`src/rtl/regfile_wb_if.sv`:
```
// ----------------------------------------------------------------------------
// regfile_wb_if
// Bundles the writeback request lanes, the register-file write port and the
// read-port hazard lookup that connect to regfile_wb_arbiter.
//
// Handshake: on a rising clock edge, requester i hands over its write when
// req_valid[i] and req_ready[i] are both high. The requester holds req_valid,
// req_addr and req_data steady until that edge. req_ready may depend
// combinationally on the arbiter's grant in the same cycle.
//
// Signals
//   req_valid [NREQ]     requester i presents a write
//   req_ready [NREQ]     requester i holding buffer can accept
//   req_addr  [NREQ*AW]  destination register, lane i at [i*AW +: AW]
//   req_data  [NREQ*DW]  write data, lane i at [i*DW +: DW]
//   rf_wen / rf_waddr / rf_wdata  registered register-file write port
//   rsrc1 / rsrc2        read-port addresses being decoded
//   hz1 / hz2            read address matches a pending or in-flight write
//   idle                 no buffered write and no write in flight
//   dbg_rr               round-robin pointer (debug visibility)
// Modports: slave = arbiter side, master = requester/register-file side.
// ----------------------------------------------------------------------------
interface regfile_wb_if #(
    parameter int NREQ = 2,
    parameter int AW   = 5,
    parameter int DW   = 64
);
    localparam int RW = (NREQ > 1) ? $clog2(NREQ) : 1;

    logic [NREQ-1:0]    req_valid;
    logic [NREQ-1:0]    req_ready;
    logic [NREQ*AW-1:0] req_addr;
    logic [NREQ*DW-1:0] req_data;
    logic               rf_wen;
    logic [AW-1:0]      rf_waddr;
    logic [DW-1:0]      rf_wdata;
    logic [AW-1:0]      rsrc1;
    logic [AW-1:0]      rsrc2;
    logic               hz1;
    logic               hz2;
    logic               idle;
    logic [RW-1:0]      dbg_rr;

    modport slave (
        input  req_valid, req_addr, req_data, rsrc1, rsrc2,
        output req_ready, rf_wen, rf_waddr, rf_wdata, hz1, hz2, idle, dbg_rr
    );

    modport master (
        output req_valid, req_addr, req_data, rsrc1, rsrc2,
        input  req_ready, rf_wen, rf_waddr, rf_wdata, hz1, hz2, idle, dbg_rr
    );
endinterface

```
`src/rtl/regfile_wb_arbiter.sv`:
```
// ----------------------------------------------------------------------------
// regfile_wb_arbiter
// Shares the single write port of the register file between NREQ writeback
// sources. Each source owns a one-entry holding buffer; a round-robin arbiter
// drains one buffer per cycle into a registered write port. Read-after-write
// hazards are flagged for two read ports while a write is buffered or in
// flight.
//
// Ports
//   clk    rising-edge clock
//   reset  synchronous, active-high reset
//   wb     regfile_wb_if.slave: request lanes, write port, hazard lookup
//
// Parameters: NREQ (2..4), AW, DW, ZERO_DROP (1: r0 writes are consumed but
// never raise rf_wen and r0 never flags a hazard).
//
// Optional build macro REGFILE_WB_TRACE_EN: simulation trace of every commit
// and dropped r0 write, plus a check that a requester does not withdraw
// req_valid while its write is still waiting. Ports and timing are identical
// with or without it.
// ----------------------------------------------------------------------------
module regfile_wb_arbiter #(
    parameter int NREQ      = 2,
    parameter int AW        = 5,
    parameter int DW        = 64,
    parameter int ZERO_DROP = 1
) (
    input  logic         clk,
    input  logic         reset,
    regfile_wb_if.slave  wb
);
    localparam int RW = (NREQ > 1) ? $clog2(NREQ) : 1;

    logic [NREQ-1:0] r_full;
    logic [AW-1:0]   r_addr [NREQ];
    logic [DW-1:0]   r_data [NREQ];
    logic [RW-1:0]   r_rr;
    logic            r_wen;
    logic [AW-1:0]   r_waddr;
    logic [DW-1:0]   r_wdata;

    logic [NREQ-1:0] w_grant;
    logic            w_gnt_any;
    logic [RW-1:0]   w_gnt_idx;
    logic            w_gnt_drop;
    logic [NREQ-1:0] w_ready;
    logic [NREQ-1:0] w_accept;
    logic            w_hz1;
    logic            w_hz2;

    // Round-robin search: first full buffer at or after r_rr, wrapping.
    always_comb begin
        logic [RW-1:0] idx;
        idx       = '0;
        w_grant   = '0;
        w_gnt_any = 1'b0;
        w_gnt_idx = '0;
        for (int k = 0; k < NREQ; k++) begin
            idx = RW'((int'(r_rr) + k) % NREQ);
            if (!w_gnt_any && r_full[idx]) begin
                w_gnt_any      = 1'b1;
                w_gnt_idx      = idx;
                w_grant[idx]   = 1'b1;
            end
        end
    end

    assign w_gnt_drop = (ZERO_DROP != 0) && (r_addr[w_gnt_idx] == '0);

    // A buffer draining this cycle can be refilled in the same cycle.
    assign w_ready  = reset ? '0 : (~r_full | w_grant);
    assign w_accept = wb.req_valid & w_ready;

    // Hazard lookup against buffered entries and the write being committed.
    always_comb begin
        w_hz1 = r_wen && (r_waddr == wb.rsrc1);
        w_hz2 = r_wen && (r_waddr == wb.rsrc2);
        for (int i = 0; i < NREQ; i++) begin
            if (r_full[i] && (r_addr[i] == wb.rsrc1)) w_hz1 = 1'b1;
            if (r_full[i] && (r_addr[i] == wb.rsrc2)) w_hz2 = 1'b1;
        end
        if ((ZERO_DROP != 0) && (wb.rsrc1 == '0)) w_hz1 = 1'b0;
        if ((ZERO_DROP != 0) && (wb.rsrc2 == '0)) w_hz2 = 1'b0;
        if (reset) begin
            w_hz1 = 1'b0;
            w_hz2 = 1'b0;
        end
    end

    always_ff @(posedge clk) begin
        if (reset) begin
            r_full  <= '0;
            r_rr    <= '0;
            r_wen   <= 1'b0;
            r_waddr <= '0;
            r_wdata <= '0;
        end else begin
            r_wen <= w_gnt_any && !w_gnt_drop;
            if (w_gnt_any) begin
                r_rr <= RW'((int'(w_gnt_idx) + 1) % NREQ);
                // Dropped r0 writes leave the last committed address/data.
                if (!w_gnt_drop) begin
                    r_waddr <= r_addr[w_gnt_idx];
                    r_wdata <= r_data[w_gnt_idx];
                end
            end
            for (int i = 0; i < NREQ; i++) begin
                if (w_accept[i]) begin
                    r_full[i] <= 1'b1;
                    r_addr[i] <= wb.req_addr[i*AW +: AW];
                    r_data[i] <= wb.req_data[i*DW +: DW];
                end else if (w_grant[i]) begin
                    r_full[i] <= 1'b0;
                end
            end
        end
    end

    assign wb.req_ready = w_ready;
    assign wb.rf_wen    = r_wen;
    assign wb.rf_waddr  = r_waddr;
    assign wb.rf_wdata  = r_wdata;
    assign wb.hz1       = w_hz1;
    assign wb.hz2       = w_hz2;
    assign wb.idle      = reset | (~(|r_full) & ~r_wen);
    assign wb.dbg_rr    = r_rr;

`ifdef REGFILE_WB_TRACE_EN
    // Requesters that presented a write last cycle without it being taken.
    logic [NREQ-1:0] r_tr_pend;

    always_ff @(posedge clk) begin
        if (r_wen) begin
            $display("%0t regfile write addr=%0d data=%h", $time, r_waddr, r_wdata);
        end
        if (!reset && w_gnt_any && w_gnt_drop) begin
            $display("%0t regfile r0 write dropped from requester %0d", $time, w_gnt_idx);
        end
        for (int i = 0; i < NREQ; i++) begin
            if (!reset && r_tr_pend[i] && !wb.req_valid[i]) begin
                $error("requester %0d withdrew req_valid while its write was waiting", i);
            end
        end
        r_tr_pend <= reset ? '0 : (wb.req_valid & ~w_ready);
    end
`else
    // Trace and protocol checking are compiled out.
`endif

endmodule
```
`src/flat_wrapper.sv`:
```
// flat-port wrapper written by rule: the top's interface ports become plain ports
module regfile_wb_arbiter_flat 
#(
    parameter int NREQ      = 2,
    parameter int AW        = 5,
    parameter int DW        = 64,
    parameter int ZERO_DROP = 1
)
  (clk, reset, wb_req_valid, wb_req_addr, wb_req_data, wb_rsrc1, wb_rsrc2, wb_req_ready, wb_rf_wen, wb_rf_waddr, wb_rf_wdata, wb_hz1, wb_hz2, wb_idle, wb_dbg_rr);
  regfile_wb_if #(.NREQ(NREQ), .AW(AW), .DW(DW)) wb_i ();
  input  logic clk;
  input  logic reset;
  input wire logic [$bits(wb_i.req_valid)-1:0] wb_req_valid;
  input wire logic [$bits(wb_i.req_addr)-1:0] wb_req_addr;
  input wire logic [$bits(wb_i.req_data)-1:0] wb_req_data;
  input wire logic [$bits(wb_i.rsrc1)-1:0] wb_rsrc1;
  input wire logic [$bits(wb_i.rsrc2)-1:0] wb_rsrc2;
  output wire logic [$bits(wb_i.req_ready)-1:0] wb_req_ready;
  output wire logic [$bits(wb_i.rf_wen)-1:0] wb_rf_wen;
  output wire logic [$bits(wb_i.rf_waddr)-1:0] wb_rf_waddr;
  output wire logic [$bits(wb_i.rf_wdata)-1:0] wb_rf_wdata;
  output wire logic [$bits(wb_i.hz1)-1:0] wb_hz1;
  output wire logic [$bits(wb_i.hz2)-1:0] wb_hz2;
  output wire logic [$bits(wb_i.idle)-1:0] wb_idle;
  output wire logic [$bits(wb_i.dbg_rr)-1:0] wb_dbg_rr;
  assign wb_i.req_valid = wb_req_valid;
  assign wb_i.req_addr = wb_req_addr;
  assign wb_i.req_data = wb_req_data;
  assign wb_i.rsrc1 = wb_rsrc1;
  assign wb_i.rsrc2 = wb_rsrc2;
  assign wb_req_ready = wb_i.req_ready;
  assign wb_rf_wen = wb_i.rf_wen;
  assign wb_rf_waddr = wb_i.rf_waddr;
  assign wb_rf_wdata = wb_i.rf_wdata;
  assign wb_hz1 = wb_i.hz1;
  assign wb_hz2 = wb_i.hz2;
  assign wb_idle = wb_i.idle;
  assign wb_dbg_rr = wb_i.dbg_rr;
  regfile_wb_arbiter #(.NREQ(NREQ), .AW(AW), .DW(DW), .ZERO_DROP(ZERO_DROP)) u_core (.clk(clk), .reset(reset), .wb(wb_i));
endmodule
```
`config.mk`:
```
export PLATFORM = asap7
export DESIGN_NAME = regfile_wb_arbiter_flat
export DESIGN_NICKNAME = d
export VERILOG_FILES = /design/src/rtl/regfile_wb_if.sv /design/src/rtl/regfile_wb_arbiter.sv /design/src/flat_wrapper.sv
export SDC_FILE = /design/constraint.sdc
export NUM_CORES = 1
export LEC_CHECK = 0
export ABC_AREA = 1
export BUFFER_PORTS_ARGS = -buffer_cell BUFx3_ASAP7_75t_R
export CORE_ASPECT_RATIO = 0.6
export CORE_UTILIZATION = 36
export CORNER = BC
export DETAILED_ROUTE_END_ITERATION = 16
export PLACE_DENSITY_LB_ADDON = 0.2
export SLEW_MARGIN = 20
export SYNTH_ARGS = -nofsm -noshare
export SYNTH_HDL_FRONTEND = slang
export SYNTH_SLANG_ARGS = --single-unit
```
`constraint.sdc`:
```
# times in ps, capacitances in fF
create_clock -name clk -period 235 [get_ports clk]
set_clock_uncertainty 20 [all_clocks]
set_input_delay 11.75 -clock clk [delete_from_list [all_inputs] [get_ports clk]]
set_output_delay 11.75 -clock clk [all_outputs]
set_load 0.5 [all_outputs]
```
; ---- Word-level counts from Yosys, hierarchy flattened
; Memories as Yosys holds them, arrays and structs flattened. A register that Yosys moved wholly into a read port is not among the register bits.
; Index checks and enable logic that the tools add are counted.
; W data, S select, Z words.
[op_classes]
bitwise = 9
n_div = 0
mul = 0
muxes = 33
reduce_logical = 19
magnitude_cmp = 4
n_shift = 0
n_addsub = 2
n_eq_ne = 6
[op_table]
columns = cell, n
row1 = $eq A5 B5 Y1, 6
row2 = $mux W1, 28
row3 = $logic_not A5 Y1, 3
row4 = $logic_and A1 B1 Y1, 10
row5 = $mux W2, 3
row6 = $lt A1 B2 Y1 const B, 2
row7 = $or A2 B2 Y2, 2
row8 = $reduce_bool A2 Y1, 2
row9 = $not A1 Y1, 3
row10 = $add A1 B1 Y1 const B, 2
row11 = $and A2 B2 Y2, 1
row12 = $demux W1 S1, 2
row13 = $ge A1 B1 Y1 const B, 2
row14 = $logic_not A1 Y1, 2
row15 = $not A2 Y2, 1
row16 = $reduce_and A2 Y1, 1
row17 = $reduce_or A2 Y1, 1
row18 = $and A1 B1 Y1, 1
row19 = $or A1 B1 Y1, 1
[word_totals]
mem_bits_ro = 0
wordCells = 80
regBits = 9
inputBits = 152
latchBits = 0
ramBits = 138
out_inout_bits = 76
memories = 2
[memory_table]
columns = name, depth, word_bits, rd, rd_ports_with_merged_regs, write_ports, line
row1 = u_core.r_data, 2, 64, 1, 1, 2, regfile_wb_arbiter.sv:36  ; logic [DW-1:0] r_data [NREQ];
row2 = u_core.r_addr, 2, 5, 3, 0, 2, regfile_wb_arbiter.sv:35  ; logic [AW-1:0] r_addr [NREQ];

; ---- Longest topological paths before layout
; Gate-level depths: netlist of run 1.
[depth]
depth_word = 13
mapped_depth = 10
ltp_nobuf = 8

; ---- Worst setup path after synthesis of run 1
; Ideal clock, no wire load.
[synth_timing]
kind = flip-flop to flip-flop
startpoint = register u_core.r_full[1]
endpoint = register u_core.r_waddr[1] (netlist: u_core.wb.rf_waddr[1]) (read register of u_core.r_addr)
setup_ps = 15.3
t_arrival_ps = 198.6
n_path_buf = 2
setup_slack_ps = 1.1
t_required_ps = 199.7
stages_incl_launch_ff = 11
period_less_slack_ps = 233.9
cell_sequence = DFFHQNx1 INVx1 OAI21x1 NAND2x1 NAND2x1 NAND3x1 OAI21x1 BUFx6f BUFx6f AND2x2 NOR2x1
[synth_between]
elab_chain_cells = 10
word_cells_on_any_way = 14
classes_between = mux: 8 / bitwise: 1 / reduce/logical: 4 / memory: 1
[synth_rtl]
columns = element, line
row1 = "start, declared", regfile_wb_arbiter.sv:34  ; logic [NREQ-1:0] r_full;
row2 = "start signal, assigned", regfile_wb_arbiter.sv:92  ; r_full <= '0;
row3 = "start signal, assigned by index", regfile_wb_arbiter.sv:109  ; r_full[i] <= 1'b1;
row4 = "start signal, assigned by index", regfile_wb_arbiter.sv:113  ; r_full[i] <= 1'b0;
row5 = $mux W1 (not written as such) (2 in series), regfile_wb_arbiter.sv:60  ; if (!w_gnt_any && r_full[idx]) begin
row6 = $mux W1, regfile_wb_arbiter.sv:60
row7 = $logic_not A1 Y1, regfile_wb_arbiter.sv:60
row8 = $logic_and A1 B1 Y1, regfile_wb_arbiter.sv:60
row9 = $mux W1, regfile_wb_arbiter.sv:60
row10 = $mem_v2 Z2 W5, -
row11 = $logic_not A5 Y1, regfile_wb_arbiter.sv:68  ; assign w_gnt_drop = (ZERO_DROP != 0) && (r_addr[w_gnt_idx] == '0);
row12 = $not A1 Y1 (no line), -
row13 = $reduce_and A2 Y1 (no line), -
row14 = "end, declared", regfile_wb_arbiter.sv:39  ; logic [AW-1:0] r_waddr;
; Several ways; a longest one is shown, not always the timed one. The select of a mux whose other input is x is not followed.
; A chain may end at the register's enable or synchronous reset.

; ---- Worst setup path after layout of run 1
[layout_timing]
startpoint = register u_core.r_full[1]
endpoint = register u_core.r_wdata[55] (netlist: u_core.wb.rf_wdata[55]) (read register of u_core.r_data)
[layout_between]
elab_chain_cells = 10
word_cells_on_any_way = 14
classes_between = mux: 8 / bitwise: 1 / reduce/logical: 4 / memory: 1
[layout_rtl]
columns = element, line
row1 = $mux W1 (not written as such) (2 in series), regfile_wb_arbiter.sv:60
row2 = $mux W1, regfile_wb_arbiter.sv:60
row3 = $logic_not A1 Y1, regfile_wb_arbiter.sv:60
row4 = $logic_and A1 B1 Y1, regfile_wb_arbiter.sv:60
row5 = $mux W1, regfile_wb_arbiter.sv:60
row6 = $mem_v2 Z2 W5, -
row7 = $logic_not A5 Y1, regfile_wb_arbiter.sv:68
row8 = $not A1 Y1 (no line), -
row9 = $reduce_and A2 Y1 (no line), -
row10 = "end, declared", regfile_wb_arbiter.sv:40  ; logic [DW-1:0] r_wdata;
; Several ways; a longest one is shown, not always the timed one. The select of a mux whose other input is x is not followed.

==> summary.txt, run 1 <==
Placed design
  – Place WS: -4.658 ps
  – Post-DP HPWL: 2.183 mm
  – Placement Cell Area: 162.8 um^2
  – IO Port Bufs: ~230
  – GP Congestion: 0.5339

Timing
  – Final Setup Violations: 62
  – Fin crit share: 103.7%
  – Final hold vios: 29
  – RSZ-0062 raised after global routing: yes
  – Slew Limit Headroom: 61.60%
  – WHS: -32.61 ps
  – Fin. max-slew vios: 0
  – Achievable Freq: 4104 MHz
  – Worst-Margin Slew: 122.9 ps
  – Final worst setup slack: -8.640 ps
  – Tmin final: 243.6 ps

Yosys
  – Synth Cell Area: 139.4 um^2
  – Cell taking the most area after synthesis: DFFHQNx1
  – Register area share after synthesis: between 40% and 50%
  – Yosys warns: 1
  – Synth Area per Inst: 0.1246 um^2
  – Area contributors post-synth: DFFHQNx1, NOR2x1, AO21x1
  – Unique masters post-synth: 21
  – Syn Inst Count: 1118
  – Yosys top cell area share: approximately 44%
  – Post-Synthesis Net Count: about 1300
  – Flops & latches, synth: 211

Clock tree
  – Worst-Skew Late Latency: ~62 ps
  – CTS tree: done
  – Clk slew on worst S/H paths: 16 ps
  – Max H-tree Level: 1
  – Clock Path Buffers: 3
  – CTS sink count: 211
  – CTS root buf: BUFx8
  – Total CTS buffers: 13

Power and ir drop
  – Pwr Density: between 15000 and 20000 nW/um^2
  – Worst VDD drop: about 0.0066 V
  – P_leak: 136.2 nW
  – Overall Power: approximately 4.1 mW

Run status
  – Failing checks: negative hold slack, negative setup slack
  – Run status: finished with violations

Setup path
  – Crit-path max cell delay: about 40 ps
  – Startpoint types: register
  – End of the critical path: u_core.wb.rf_wdata[55]
  – Delay-heaviest family, CP: buffers and inverters
  – Critical path cell sequence: INVx1 > BUFx3 > OAI21x1 > NAND2x1 > NAND2x1 > NAND3x1 > OAI21x1 > BUFx6f > BUFx4f > AND2x2 > NOR2x1
  – Worst setup path start: u_core.r_full[1]
  – Crit. End Element: register
  – R2R depth: 11
  – Critical Path Stages: 11
  – CP Buf/Inv Count: 4
  – Worst reg2reg setup slack: -9 ps
  – Worst r2r src: u_core.r_full[1]
  – WS Path Type: reg -> reg
  – Critical path required time: ~270 ps
  – Worst path arrival time: 274 ps
  – R2R Path End: u_core.wb.rf_wdata[55]
  – Worst Path Max Fanout: 9
  – Slowest CP cell: DFFHQNx1

Finish
  – Area of the multi-input gates: 66.38 um^2
  – Share of cells above drive strength 1: roughly 54%
  – Antenna diode count: 0
  – Nets: 2182
  – FF+latch area: 61.56 um^2
  – Final instance area: 220.6 um^2
  – Layout area overhead: 58.30%
  – FILL cells: 1842
  – Final core occ: 57.61%

Floorplanning
  – Initial Util: 36.39%
  – Die area: about 470 um^2
  – Chip width: 27.40 um
  – Std-Cell Core Area: approximately 380 um^2
  – # IOs: 228
  – Die Y: 17.24 um
  – FP Rows: 56

Detailed routing
  – Remaining DRCs: 0
  – DRT iter0 DRCs: 167
  – M4 WL: 245 um
  – Final WL: 3.701 mm
  – M3 wire len: 1.805 mm
  – Drt pass-1 iters: 4
  – Wire per inst: around 1.7 um
  – WL M2: 1.474 mm
  – Via/cell ratio: 5.682
  – Via count: 12369
  – Post-route ant nets: 0

Global route
  – Vias in the first global route: 10419
  – Gr usage total: 7.874%
  – Total global routing overflow: 0
  – First-pass GRT wire length: 4.911 mm
  – Largest net degree at the start of global routing: 45

Flow run
  – Total of max-cap violations: 0

Worst hold path
  – Hold Crit Class: in -> reg
placed cells by master, fill, tap and decap left out, drive strengths merged:
master,n
BUF,982
NOR2,274
DFFHQN,211
AO21,206
INV,148
OAI21,72
AND2,72
XOR2,22
NAND2,18
AND3,9
XNOR2,5
AOI21,5
OR5,4
AOI22,2
OA21,2
AO22,1
NAND3,1
OA211,1
CKINVDC,1
metrics by stage:
stage                     cells  TNS [ps]
after global routing       2177    -837.8
final                      2177    -272.3
after floorplan            1118         0
after global placement     1466    -31.54
after detailed placement   1466    -143.1
after CTS                  1793    -12.67
worst min path at each step:
stage,startpoint,end,slack (ps),depth (start not counted)
CTS,wb_req_valid[0],u_core.r_full[0],-56,2
global placement,reset,u_core.wb.rf_waddr[3],6,2
global route,wb_req_data[99],u_core.r_data[1][35],-34,4
detailed placement,wb_req_data[81],u_core.r_data[1][17],6,2
floorplan,wb_req_addr[9],u_core.r_addr[1][4],-5,1
finish,wb_req_data[116],u_core.r_data[1][52],-33,4
synth_stat cells:
cell type / instances
OA211x2: 1
AND2x2: 72
BUFx3: 13
BUFx2: 40
XNOR2x2: 5
AND3x1: 9
INVx2: 1
INVx1: 145
OA21x2: 2
NAND3x1: 1
OR5x1: 4
AOI21x1: 5
XOR2x2: 22
NOR2x1: 274
OAI21x1: 72
NAND2x1: 18
AO22x1: 1
AO21x1: 206
DFFHQNx1: 211
AOI22x1: 2
BUFx6f: 14
state kept, by name, summed over array words and instances, names as in the netlist:
register / count
u_core.r_data: 128
u_core.wb.rf_wdata: 64
u_core.r_addr: 10
u_core.wb.rf_waddr: 5
u_core.r_full: 2
u_core.wb.dbg_rr: 1
u_core.wb.rf_wen: 1
routing by layer:
metal	part of all wire (%)	GRT usage, %
M3	49	15.23
M6	0	0
M7	0	0
M2	40	18.84
M5	4.8	2.153
M4	6.6	2.262
layout make-up:
cell class,count,share of cell area (%)
clock buffers,18,2.115
clock inverters,3,0.2247
inverters,146,2.915
multi-input cells,694,30.09
flip-flops and latches,211,27.90
well taps,141,1.864
repair buffers,964,34.88
worst min-delay path: stages:
cell,delay (ps)
BUFx2,11
BUFx3,11
BUFx2,12
AO21x1,14
kinds of logic (layout without fill, tap and decap cells):
logic type,Yosys count,in the layout,synth area share (%)
buf+inv,213,1131,8.966
flops,211,211,44.15
simple gates,378,378,23.86
compound gates,289,289,19.91
xor+xnor,27,27,3.107
where the power goes:
part           leakage (nW)  internal (mW)  switching (mW)  total (mW)
sequential             33.3           1.61           0.142        1.75
combinational          98.2          0.780           0.502        1.28
clock                  4.79          0.562           0.494        1.06
total                   136           2.95            1.14        4.09
timing repair:
action                                  in CTS  in global routing
resized for setup                            1                 35
hold buffers                               300                365
setup buffers                                6                 16
cloned                                       0                  4
endpoints found under the setup margin      31                 71
hold endpoints to repair                   187                140
pin swaps                                    2                 11
Power figures use the tool's default switching activity.
==> inputs of run 2 (changes only) <==
--- a/config.mk
+++ b/config.mk
@@ -5,7 +5,6 @@
 export SDC_FILE = /design/constraint.sdc
 export NUM_CORES = 1
 export LEC_CHECK = 0
-export ABC_AREA = 1
 export BUFFER_PORTS_ARGS = -buffer_cell BUFx3_ASAP7_75t_R
 export CORE_ASPECT_RATIO = 0.6
 export CORE_UTILIZATION = 36
==> run 2 against run 1 <==
  * The flow still finishes with violations (negative hold slack, negative setup slack)
  * Non-clock buffer count unchanged
  * Routed wire length increased by 24%
  * Sequential share of layout area decreased by 1.1 points
  * Global-route usage increased by 1.3 points
  * Worst hold slack got worse by 2.8 ps
  * Worst setup slack got worse by 20 ps
  * Via count increased by 16%
  * Count of clock-buffer cells in the layout decreased by 1
  * Cell count increased by 0.18%
  * First-iteration DRC count increased to 2.9 times the previous value
  * Area after synthesis increased by 10%
  * Register-to-register slack improved by 9 ps
  * Largest power group unchanged
==> summary.txt, run 2 <==
Setup path
  – R2R depth: 6 (was 11)
  – Worst path arrival time: 232 ps (was 274 ps)
  – Critical path cell sequence: BUFx3 > XNOR2x2 > OR4x1 > OR3x1 > NAND2x1 > OA211x2 > BUFx3 (was INVx1 > BUFx3 > OAI21x1 > NAND2x1 > NAND2x1 > NAND3x1 > OAI21x1 > BUFx6f > BUFx4f > AND2x2 > NOR2x1)
  – Crit. End Element: output port (was register)
  – R2R Path End: u_core.r_data[1][33] (was u_core.wb.rf_wdata[55])
  – Worst reg2reg setup slack: 0.2 ps (was -9 ps)
  – Crit-path max cell delay: 40 ps (about the same)
  – Worst Path Max Fanout: 4 (was 9)
  – Worst setup path start: u_core.r_addr[1][0] (was u_core.r_full[1])
  – Slowest CP cell: DFFHQNx1 (unchanged)
  – Critical path required time: 203 ps (was 266 ps)
  – Startpoint types: register (unchanged)
  – Top cell by count, worst path: BUFx3
  – WS Path Type: reg -> out (was reg -> reg)
  – Worst r2r src: u_core.r_full[0] (was u_core.r_full[1])
  – End of the critical path: wb_hz1 (was u_core.wb.rf_wdata[55])

Finish
  – Area of the multi-input gates: 79.80 um^2 (was 66.38 um^2)
  – Register with the highest flop count: u_core.r_data (unchanged)
  – Final core occ: 55.12% (was 57.61%)
  – Commonest non-fill, non-tap cell in the layout: BUFx2 (unchanged)
  – Antenna diode count: 0 (unchanged)
  – Commonest cells after routing, fill and taps aside: BUFx2, BUFx3, DFFHQNx1 (was BUFx2, NOR2x1, BUFx3)
  – Final Non-Filler Cells: 2181 (was 2177)
  – Share of cells above drive strength 1: 58.13% (was 53.63%)
  – FF+latch area: 61.63 um^2 (was 61.56 um^2)
  – Nets: 2182 (unchanged)
  – FILL cells: 1992 (was 1842)
  – Max reg flops: 128 (unchanged)
  – Layout area overhead: 49.72% (was 58.30%)

Clock tree
  – CTS tree: done (unchanged)
  – Total CTS buffers: 13 (unchanged)
  – Worst-Skew Late Latency: 64 ps (was 62 ps)
  – CTS sink count: 211 (unchanged)
  – Clk slew on worst S/H paths: 15 ps (was 16 ps)
  – Clock Path Buffers: 3 (unchanged)
  – CTS root buf: BUFx8 (unchanged)
  – Max H-tree Level: 1 (unchanged)

Placed design
  – IO Port Bufs: 227 (unchanged)
  – DP Cell Count: 1479 (was 1466)
  – GP Congestion: 0.5449 (was 0.5339)
  – Post-DP HPWL: 2.774 mm (was 2.183 mm)

Floorplanning
  – Initial Util: 36.82% (was 36.39%)
  – Std-Cell Core Area: 416.9 um^2 (was 382.9 um^2)
  – # IOs: 228 (unchanged)
  – Chip width: 28.66 um (was 27.40 um)
  – Die Y: 17.99 um (was 17.24 um)
  – FP Rows: 58 (was 56)
  – Die area: 515.7 um^2 (was 472.4 um^2)

Global route
  – Largest net degree at the start of global routing: 53 (was 45)
  – Vias in the first global route: 12033 (was 10419)
  – Most used routing layer in global routing: M2 (unchanged)
  – Total global routing overflow: 0 (unchanged)
  – Grt M3 use: 17.19% (was 15.23%)
  – Gr usage total: 9.159% (was 7.874%)
  – M2 Track Usage GR: 23.15% (was 18.84%)
  – GR Util M4: 2.401% (was 2.262%)
  – First-pass GRT wire length: 6.183 mm (was 4.911 mm)

Yosys
  – Synth Cell Area: 153.5 um^2 (was 139.4 um^2)
  – Post-Synthesis Net Count: 1310 (was 1270)
  – Flops & latches, synth: 211 (unchanged)
  – Top-count cell post-synth: DFFHQNx1 (was NOR2x1)
  – Synth Area per Inst: 0.1326 um^2 (was 0.1246 um^2)
  – Synth async-reset ratio: 0% (unchanged)
  – Unique masters post-synth: 32 (was 21)
  – Synth top cells by count: DFFHQNx1, AO21x1, NOR2x1, OR2x2, INVx1 (was NOR2x1, DFFHQNx1, AO21x1, INVx1)
  – Yosys top cell area share: 40.08% (was 44.15%)
  – Syn Inst Count: 1158 (was 1118)
  – Yosys warns: 1 (unchanged)
  – Cell taking the most area after synthesis: DFFHQNx1 (unchanged)
  – Top_reg_cell synth: DFFHQNx1 (unchanged)
  – Area contributors post-synth: DFFHQNx1, AO21x1, NOR2x1 (was DFFHQNx1, NOR2x1, AO21x1)
  – Register area share after synthesis: 40.08% (was 44.15%)

Detailed routing
  – Via count: 14331 (was 12369)
  – Post-route ant nets: 0 (unchanged)
  – DRT iter0 DRCs: 488 (was 167)
  – Final WL: 4.577 mm (was 3.701 mm)
  – Wire per inst: 2.099 um (was 1.700 um)
  – Remaining DRCs: 0 (unchanged)
  – Drt pass-1 iters: 4 (unchanged)
  – Via/cell ratio: 6.571 (was 5.682)

Timing
  – RSZ-0062 raised after global routing: yes (unchanged)
  – Final hold vios: 48 (was 29)
  – WHS: -35.45 ps (was -32.61 ps)
  – Final worst setup slack: -28.63 ps (was -8.640 ps)
  – Tmin final: 263.6 ps (was 243.6 ps)
  – Fin crit share: 112.2% (was 103.7%)
  – Fin. max-slew vios: 0 (unchanged)
  – Worst-Margin Slew: 115.1 ps (was 122.9 ps)
  – Achievable Freq: 3793 MHz (was 4104 MHz)
  – Setup TNS: -55.55 ps (was -272.3 ps)
  – Slew Limit Headroom: 64.03% (was 61.60%)
  – Final Setup Violations: 2 (was 62)

Run status
  – Run status: finished with violations (unchanged)
  – Failing checks: negative hold slack, negative setup slack (unchanged)

Power and ir drop
  – Pwr Density: 17400 nW/um^2 (was 18540 nW/um^2)
  – P_leak: 145.4 nW (was 136.2 nW)
  – Worst VDD drop: 0.007080 V (was 0.006563 V)

Worst hold path
  – Hold Crit Class: in -> reg (unchanged)
  – Hold path cells: 4 (unchanged)

Flow run
  – Total of max-cap violations: 0 (unchanged)
## run 2: cell types whose count changed after synthesis, moves of 60 or more
cell,delta
OR2x2,+127
OR4x1,+65
AO221x1,+67
OAI21x1,-68
NOR2x1,-134
NAND3x1,+60
INVx1,-71
OR3x1,+69
AO21x1,-64
AND2x2,-64
## run 2: cell type report
class / count / share of cell area [%]
Timing Repair Buffer: 964 / 33.02
Clock buffer: 17 / 1.840
Clock inverter: 3 / 0.2601
Multi-Input combinational cell: 763 / 34.72
Sequential cell: 211 / 26.82
Inverter: 77 / 1.491
Tap cell: 146 / 1.853
## run 2: cells by family after synthesis
family / Yosys count / synth area share [%]
xor+xnor: 26 / 2.717
flops: 211 / 40.08
simple gates: 493 / 31.95
buf+inv: 184 / 8.121
compound gates: 244 / 17.13
## run 2: per-layer routing
layer | wire length, um | up-vias
M1 | - | 5720
M2 | 1810 | 7620
M3 | 2189 | 805
M4 | 390 | 186
M5 | 187 | 0
M6 | 0 | 0
M7 | 0 | -
## run 2: through the flow
step | cell area [um^2] | total power, mW | setup WS [ps] | hold WS, ps
final | 229.8 | 3.999 | -28.63 | -35.45
after global routing | 229.8 | 4.101 | -36.82 | -37.42
after CTS | 202.6 | 3.858 | -31.07 | -39.16
after detailed placement | 175.0 | 2.733 | 7.761 | 6.422
after global placement | 175.0 | 2.731 | 9.583 | 6.298
after floorplan | 153.5 | 2.484 | 11.87 | -6.525
## run 2: worst min path at each step
| stage | from | endpoint |
|---|---|---|
| floorplan | wb_req_valid[0] | u_core.r_full[0] |
| global placement | wb_req_data[125] | u_core.r_data[1][61] |
| detailed placement | wb_req_data[103] | u_core.r_data[1][39] |
| CTS | wb_req_data[44] | u_core.r_data[0][44] |
| global route | wb_req_data[12] | u_core.r_data[0][12] |
| finish | wb_req_data[12] | u_core.r_data[0][12] |
## run 2: critical path, delay by kind of cell (launching register included)
family / cells / cell delay, ps
AOI/OAI and AO/OA: 1 / 19
DFF: 1 / 40
and+or+nand+nor: 3 / 55
xor gates and xnor gates: 1 / 25
buffers and inverters: 2 / 30
## run 2: report_power, final
group | switching, mW | total (mW) | internal (mW)
sequential | 0.146 | 1.76 | 1.61
clock | 0.511 | 1.02 | 0.511
combinational | 0.504 | 1.22 | 0.714
total | 1.16 | 4.00 | 2.84
## run 2: timing repair
item,CTS,global route
setup buffers,7,7
setup endpoints to repair,2,5
pin swaps,4,2
hold buffers,303,365
endpoints found under the hold margin,184,140
gates resized for setup,5,2
==> inputs of run 3 (changes only) <==
--- a/config.mk
+++ b/config.mk
@@ -7,8 +7,10 @@
 export LEC_CHECK = 0
 export BUFFER_PORTS_ARGS = -buffer_cell BUFx3_ASAP7_75t_R
 export CORE_ASPECT_RATIO = 0.6
+export CORE_MARGIN = 0.5
 export CORE_UTILIZATION = 36
 export CORNER = BC
+export CTS_BUF_LIST = BUFx16f_ASAP7_75t_R
 export DETAILED_ROUTE_END_ITERATION = 16
 export PLACE_DENSITY_LB_ADDON = 0.2
 export SLEW_MARGIN = 20
==> run 3 against run 2 <==
  * The flow still finishes with violations (negative hold slack, negative setup slack)
  * Clock power hardly changed
  * Non-clock buffer count up 18
  * Critical path depth did not move
  * Sequential power hardly changed
  * Critical endpoint unchanged
  * Largest cell class unchanged
  * Largest power group unchanged
  * Highest routed layer unchanged
==> summary.txt, run 3 (same netlist as run 2, synthesis figures left out) <==
Finish
  – FILL cells: 2050 (was 1992)
  – Max reg flops: 128 (unchanged)
  – Layout area overhead: 51.42% (was 49.72%)
  – Register with the highest flop count: u_core.r_data (unchanged)
  – Nets: 2201 (was 2182)
  – Final instance area: 232.4 um^2 (was 229.8 um^2)
  – Commonest non-fill, non-tap cell in the layout: BUFx2 (unchanged)
  – Commonest cells after routing, fill and taps aside: BUFx2, BUFx3, DFFHQNx1 (unchanged)
  – Antenna diode count: 0 (unchanged)
  – Share of cells above drive strength 1: 58.37% (was 58.13%)
  – Final Non-Filler Cells: 2202 (was 2181)

Power and ir drop
  – Worst VDD drop: 0.007562 V (was 0.007080 V)
  – P_leak: 148.1 nW (was 145.4 nW)
  – Pwr Density: 17540 nW/um^2 (was 17400 nW/um^2)
  – Overall Power: 4.077 mW (was 3.999 mW)

Setup path
  – Startpoint types: register (unchanged)
  – Worst path arrival time: 224 ps (was 232 ps)
  – Top cell by count, worst path: BUFx3 (unchanged)
  – Critical path required time: 203 ps (about the same)
  – WS Path Type: reg -> out (unchanged)
  – Crit. End Element: output port (unchanged)
  – Crit-path max cell delay: 39 ps (was 40 ps)
  – Critical path cell sequence: BUFx3 > XNOR2x2 > OR4x1 > OR3x1 > NAND2x1 > OA211x2 > BUFx3 (unchanged)
  – Worst Path Max Fanout: 4 (unchanged)
  – Slowest CP cell: DFFHQNx1 (unchanged)

Global route
  – Total global routing overflow: 0 (unchanged)
  – Vias in the first global route: 11846 (was 12033)
  – First-pass GRT wire length: 6.016 mm (was 6.183 mm)
  – Largest net degree at the start of global routing: 55 (was 53)
  – Gr usage total: 9.946% (was 9.159%)

Timing
  – Slew Limit Headroom: 70.72% (was 64.03%)
  – Final Setup Violations: 2 (unchanged)
  – Fin crit share: 108.7% (was 112.2%)
  – Final hold vios: 11 (was 48)
  – Final worst setup slack: -20.42 ps (was -28.63 ps)
  – Worst-Margin Slew: 93.70 ps (was 115.1 ps)
  – Fin. max-slew vios: 0 (unchanged)
  – Achievable Freq: 3915 MHz (was 3793 MHz)
  – RSZ-0062 raised after global routing: yes (unchanged)
  – Tmin final: 255.4 ps (was 263.6 ps)
  – WHS: -23.32 ps (was -35.45 ps)

Clock tree
  – Clk slew on worst S/H paths: 15 ps (about the same)
  – Max H-tree Level: 1 (unchanged)
  – CTS sink count: 211 (unchanged)
  – CTS tree: done (unchanged)
  – Clock Path Buffers: 3 (unchanged)
  – Worst-Skew Late Latency: 54 ps (was 64 ps)
  – CTS root buf: BUFx16f (was BUFx8)
  – Total CTS buffers: 13 (unchanged)

Detailed routing
  – Wire per inst: 2.060 um (was 2.099 um)
  – Via/cell ratio: 6.550 (was 6.571)
  – Remaining DRCs: 0 (unchanged)
  – Final WL: 4.536 mm (was 4.577 mm)
  – DRT iter0 DRCs: 448 (was 488)
  – Post-route ant nets: 0 (unchanged)
  – Drt pass-1 iters: 5 (was 4)
  – Via count: 14424 (was 14331)

Placed design
  – Place WS: 5.184 ps (was 7.761 ps)
  – Post-DP HPWL: 2.619 mm (was 2.774 mm)
  – DP Cell Count: 1485 (was 1479)
  – IO Port Bufs: 227 (unchanged)
  – GP Congestion: 0.5389 (was 0.5449)
  – Placement Cell Area: 175.9 um^2 (was 175.0 um^2)

Floorplanning
  – FP Rows: 59 (was 58)
  – Initial Util: 36.27% (was 36.82%)
  – Die Y: 16.99 um (was 17.99 um)
  – Std-Cell Core Area: 423.2 um^2 (was 416.9 um^2)
  – Chip width: 27.66 um (was 28.66 um)
  – # IOs: 228 (unchanged)
  – Die area: 470.0 um^2 (was 515.7 um^2)

Worst hold path
  – Hold Crit Class: in -> reg (unchanged)

Run status
  – Run status: finished with violations (unchanged)
  – Failing checks: negative hold slack, negative setup slack (unchanged)

Flow run
  – Total of max-cap violations: 0 (unchanged)
[run 3: changes by cell type in the layout (fill, tap and decap cells not counted), sizes merged]
cell and delta:
BUF +14, INV +5, AO21 +1, CKINVDC -1
[run 3: power breakdown]
| part | total (mW) | switching [mW] | leakage [nW] | internal [mW] |
|---|---|---|---|---|
| sequential | 1.76 | 0.145 | 33.6 | 1.61 |
| combinational | 1.29 | 0.520 | 110 | 0.771 |
| clock | 1.03 | 0.508 | 4.57 | 0.521 |
| total | 4.08 | 1.17 | 148 | 2.90 |
[run 3: worst paths after layout]
| check | cells after the start | slack, ps | start | end |
|---|---|---|---|---|
| worst max-delay path | 7 | -20 | u_core.r_addr[1][1] | wb_hz1 |
| worst min-delay path | 4 | -23 | wb_req_data[92] | u_core.r_data[1][28] |
| worst max register to register | 7 | 5 | u_core.r_addr[1][0] | u_core.wb.rf_wdata[42] |
| worst min register to register | 2 | 28 | u_core.wb.rf_wdata[12] | u_core.wb.rf_wdata[12] |
[run 3: layout make-up]
cell class | instances | area [um^2] | area share [%]
timing repair buffer | 982 | 78.50 | 33.77
inverter | 77 | 3.441 | 1.480
clock inverter | 7 | 0.4957 | 0.2133
tap | 148 | 4.316 | 1.857
sequential | 211 | 61.62 | 26.51
clock buffer | 13 | 4.170 | 1.794
multi-input combinational | 764 | 79.88 | 34.37
[run 3: repair_timing]
action	4_1_cts	5_1_grt
resized for setup	5	14
setup buffers	9	10
pin swaps	4	12
setup endpoints to repair	2	44
hold endpoints to repair	173	163
cloned	0	5
hold buffers	305	368
[run 3: metrics by stage]
stage | util, % | setup TNS (ps)
after global placement | 41.56 | 0
after CTS | 48.12 | -49.74
after detailed placement | 41.56 | 0
after floorplan | - | 0
final | 54.92 | -38.05
after global routing | 54.92 | -56.45
[run 3: layer usage]
layer | wire [um] | share of wire, % | track usage, %
M2 | 1785 | 39 | 24.68
M3 | 2253 | 50 | 19.95
M4 | 337 | 7.4 | 2.222
M5 | 160 | 3.5 | 1.443
M6 | 0 | 0 | 0
M7 | 0 | 0 | 0
[run 3: critical path, delay by kind of cell, from the launching register on]
family,cells,cell delay [ps]
buffers and inverters,2,29
flip-flops,1,39
AO/OA/AOI/OAI,1,19
AND/OR/NAND/NOR,3,57
XOR/XNOR,1,25
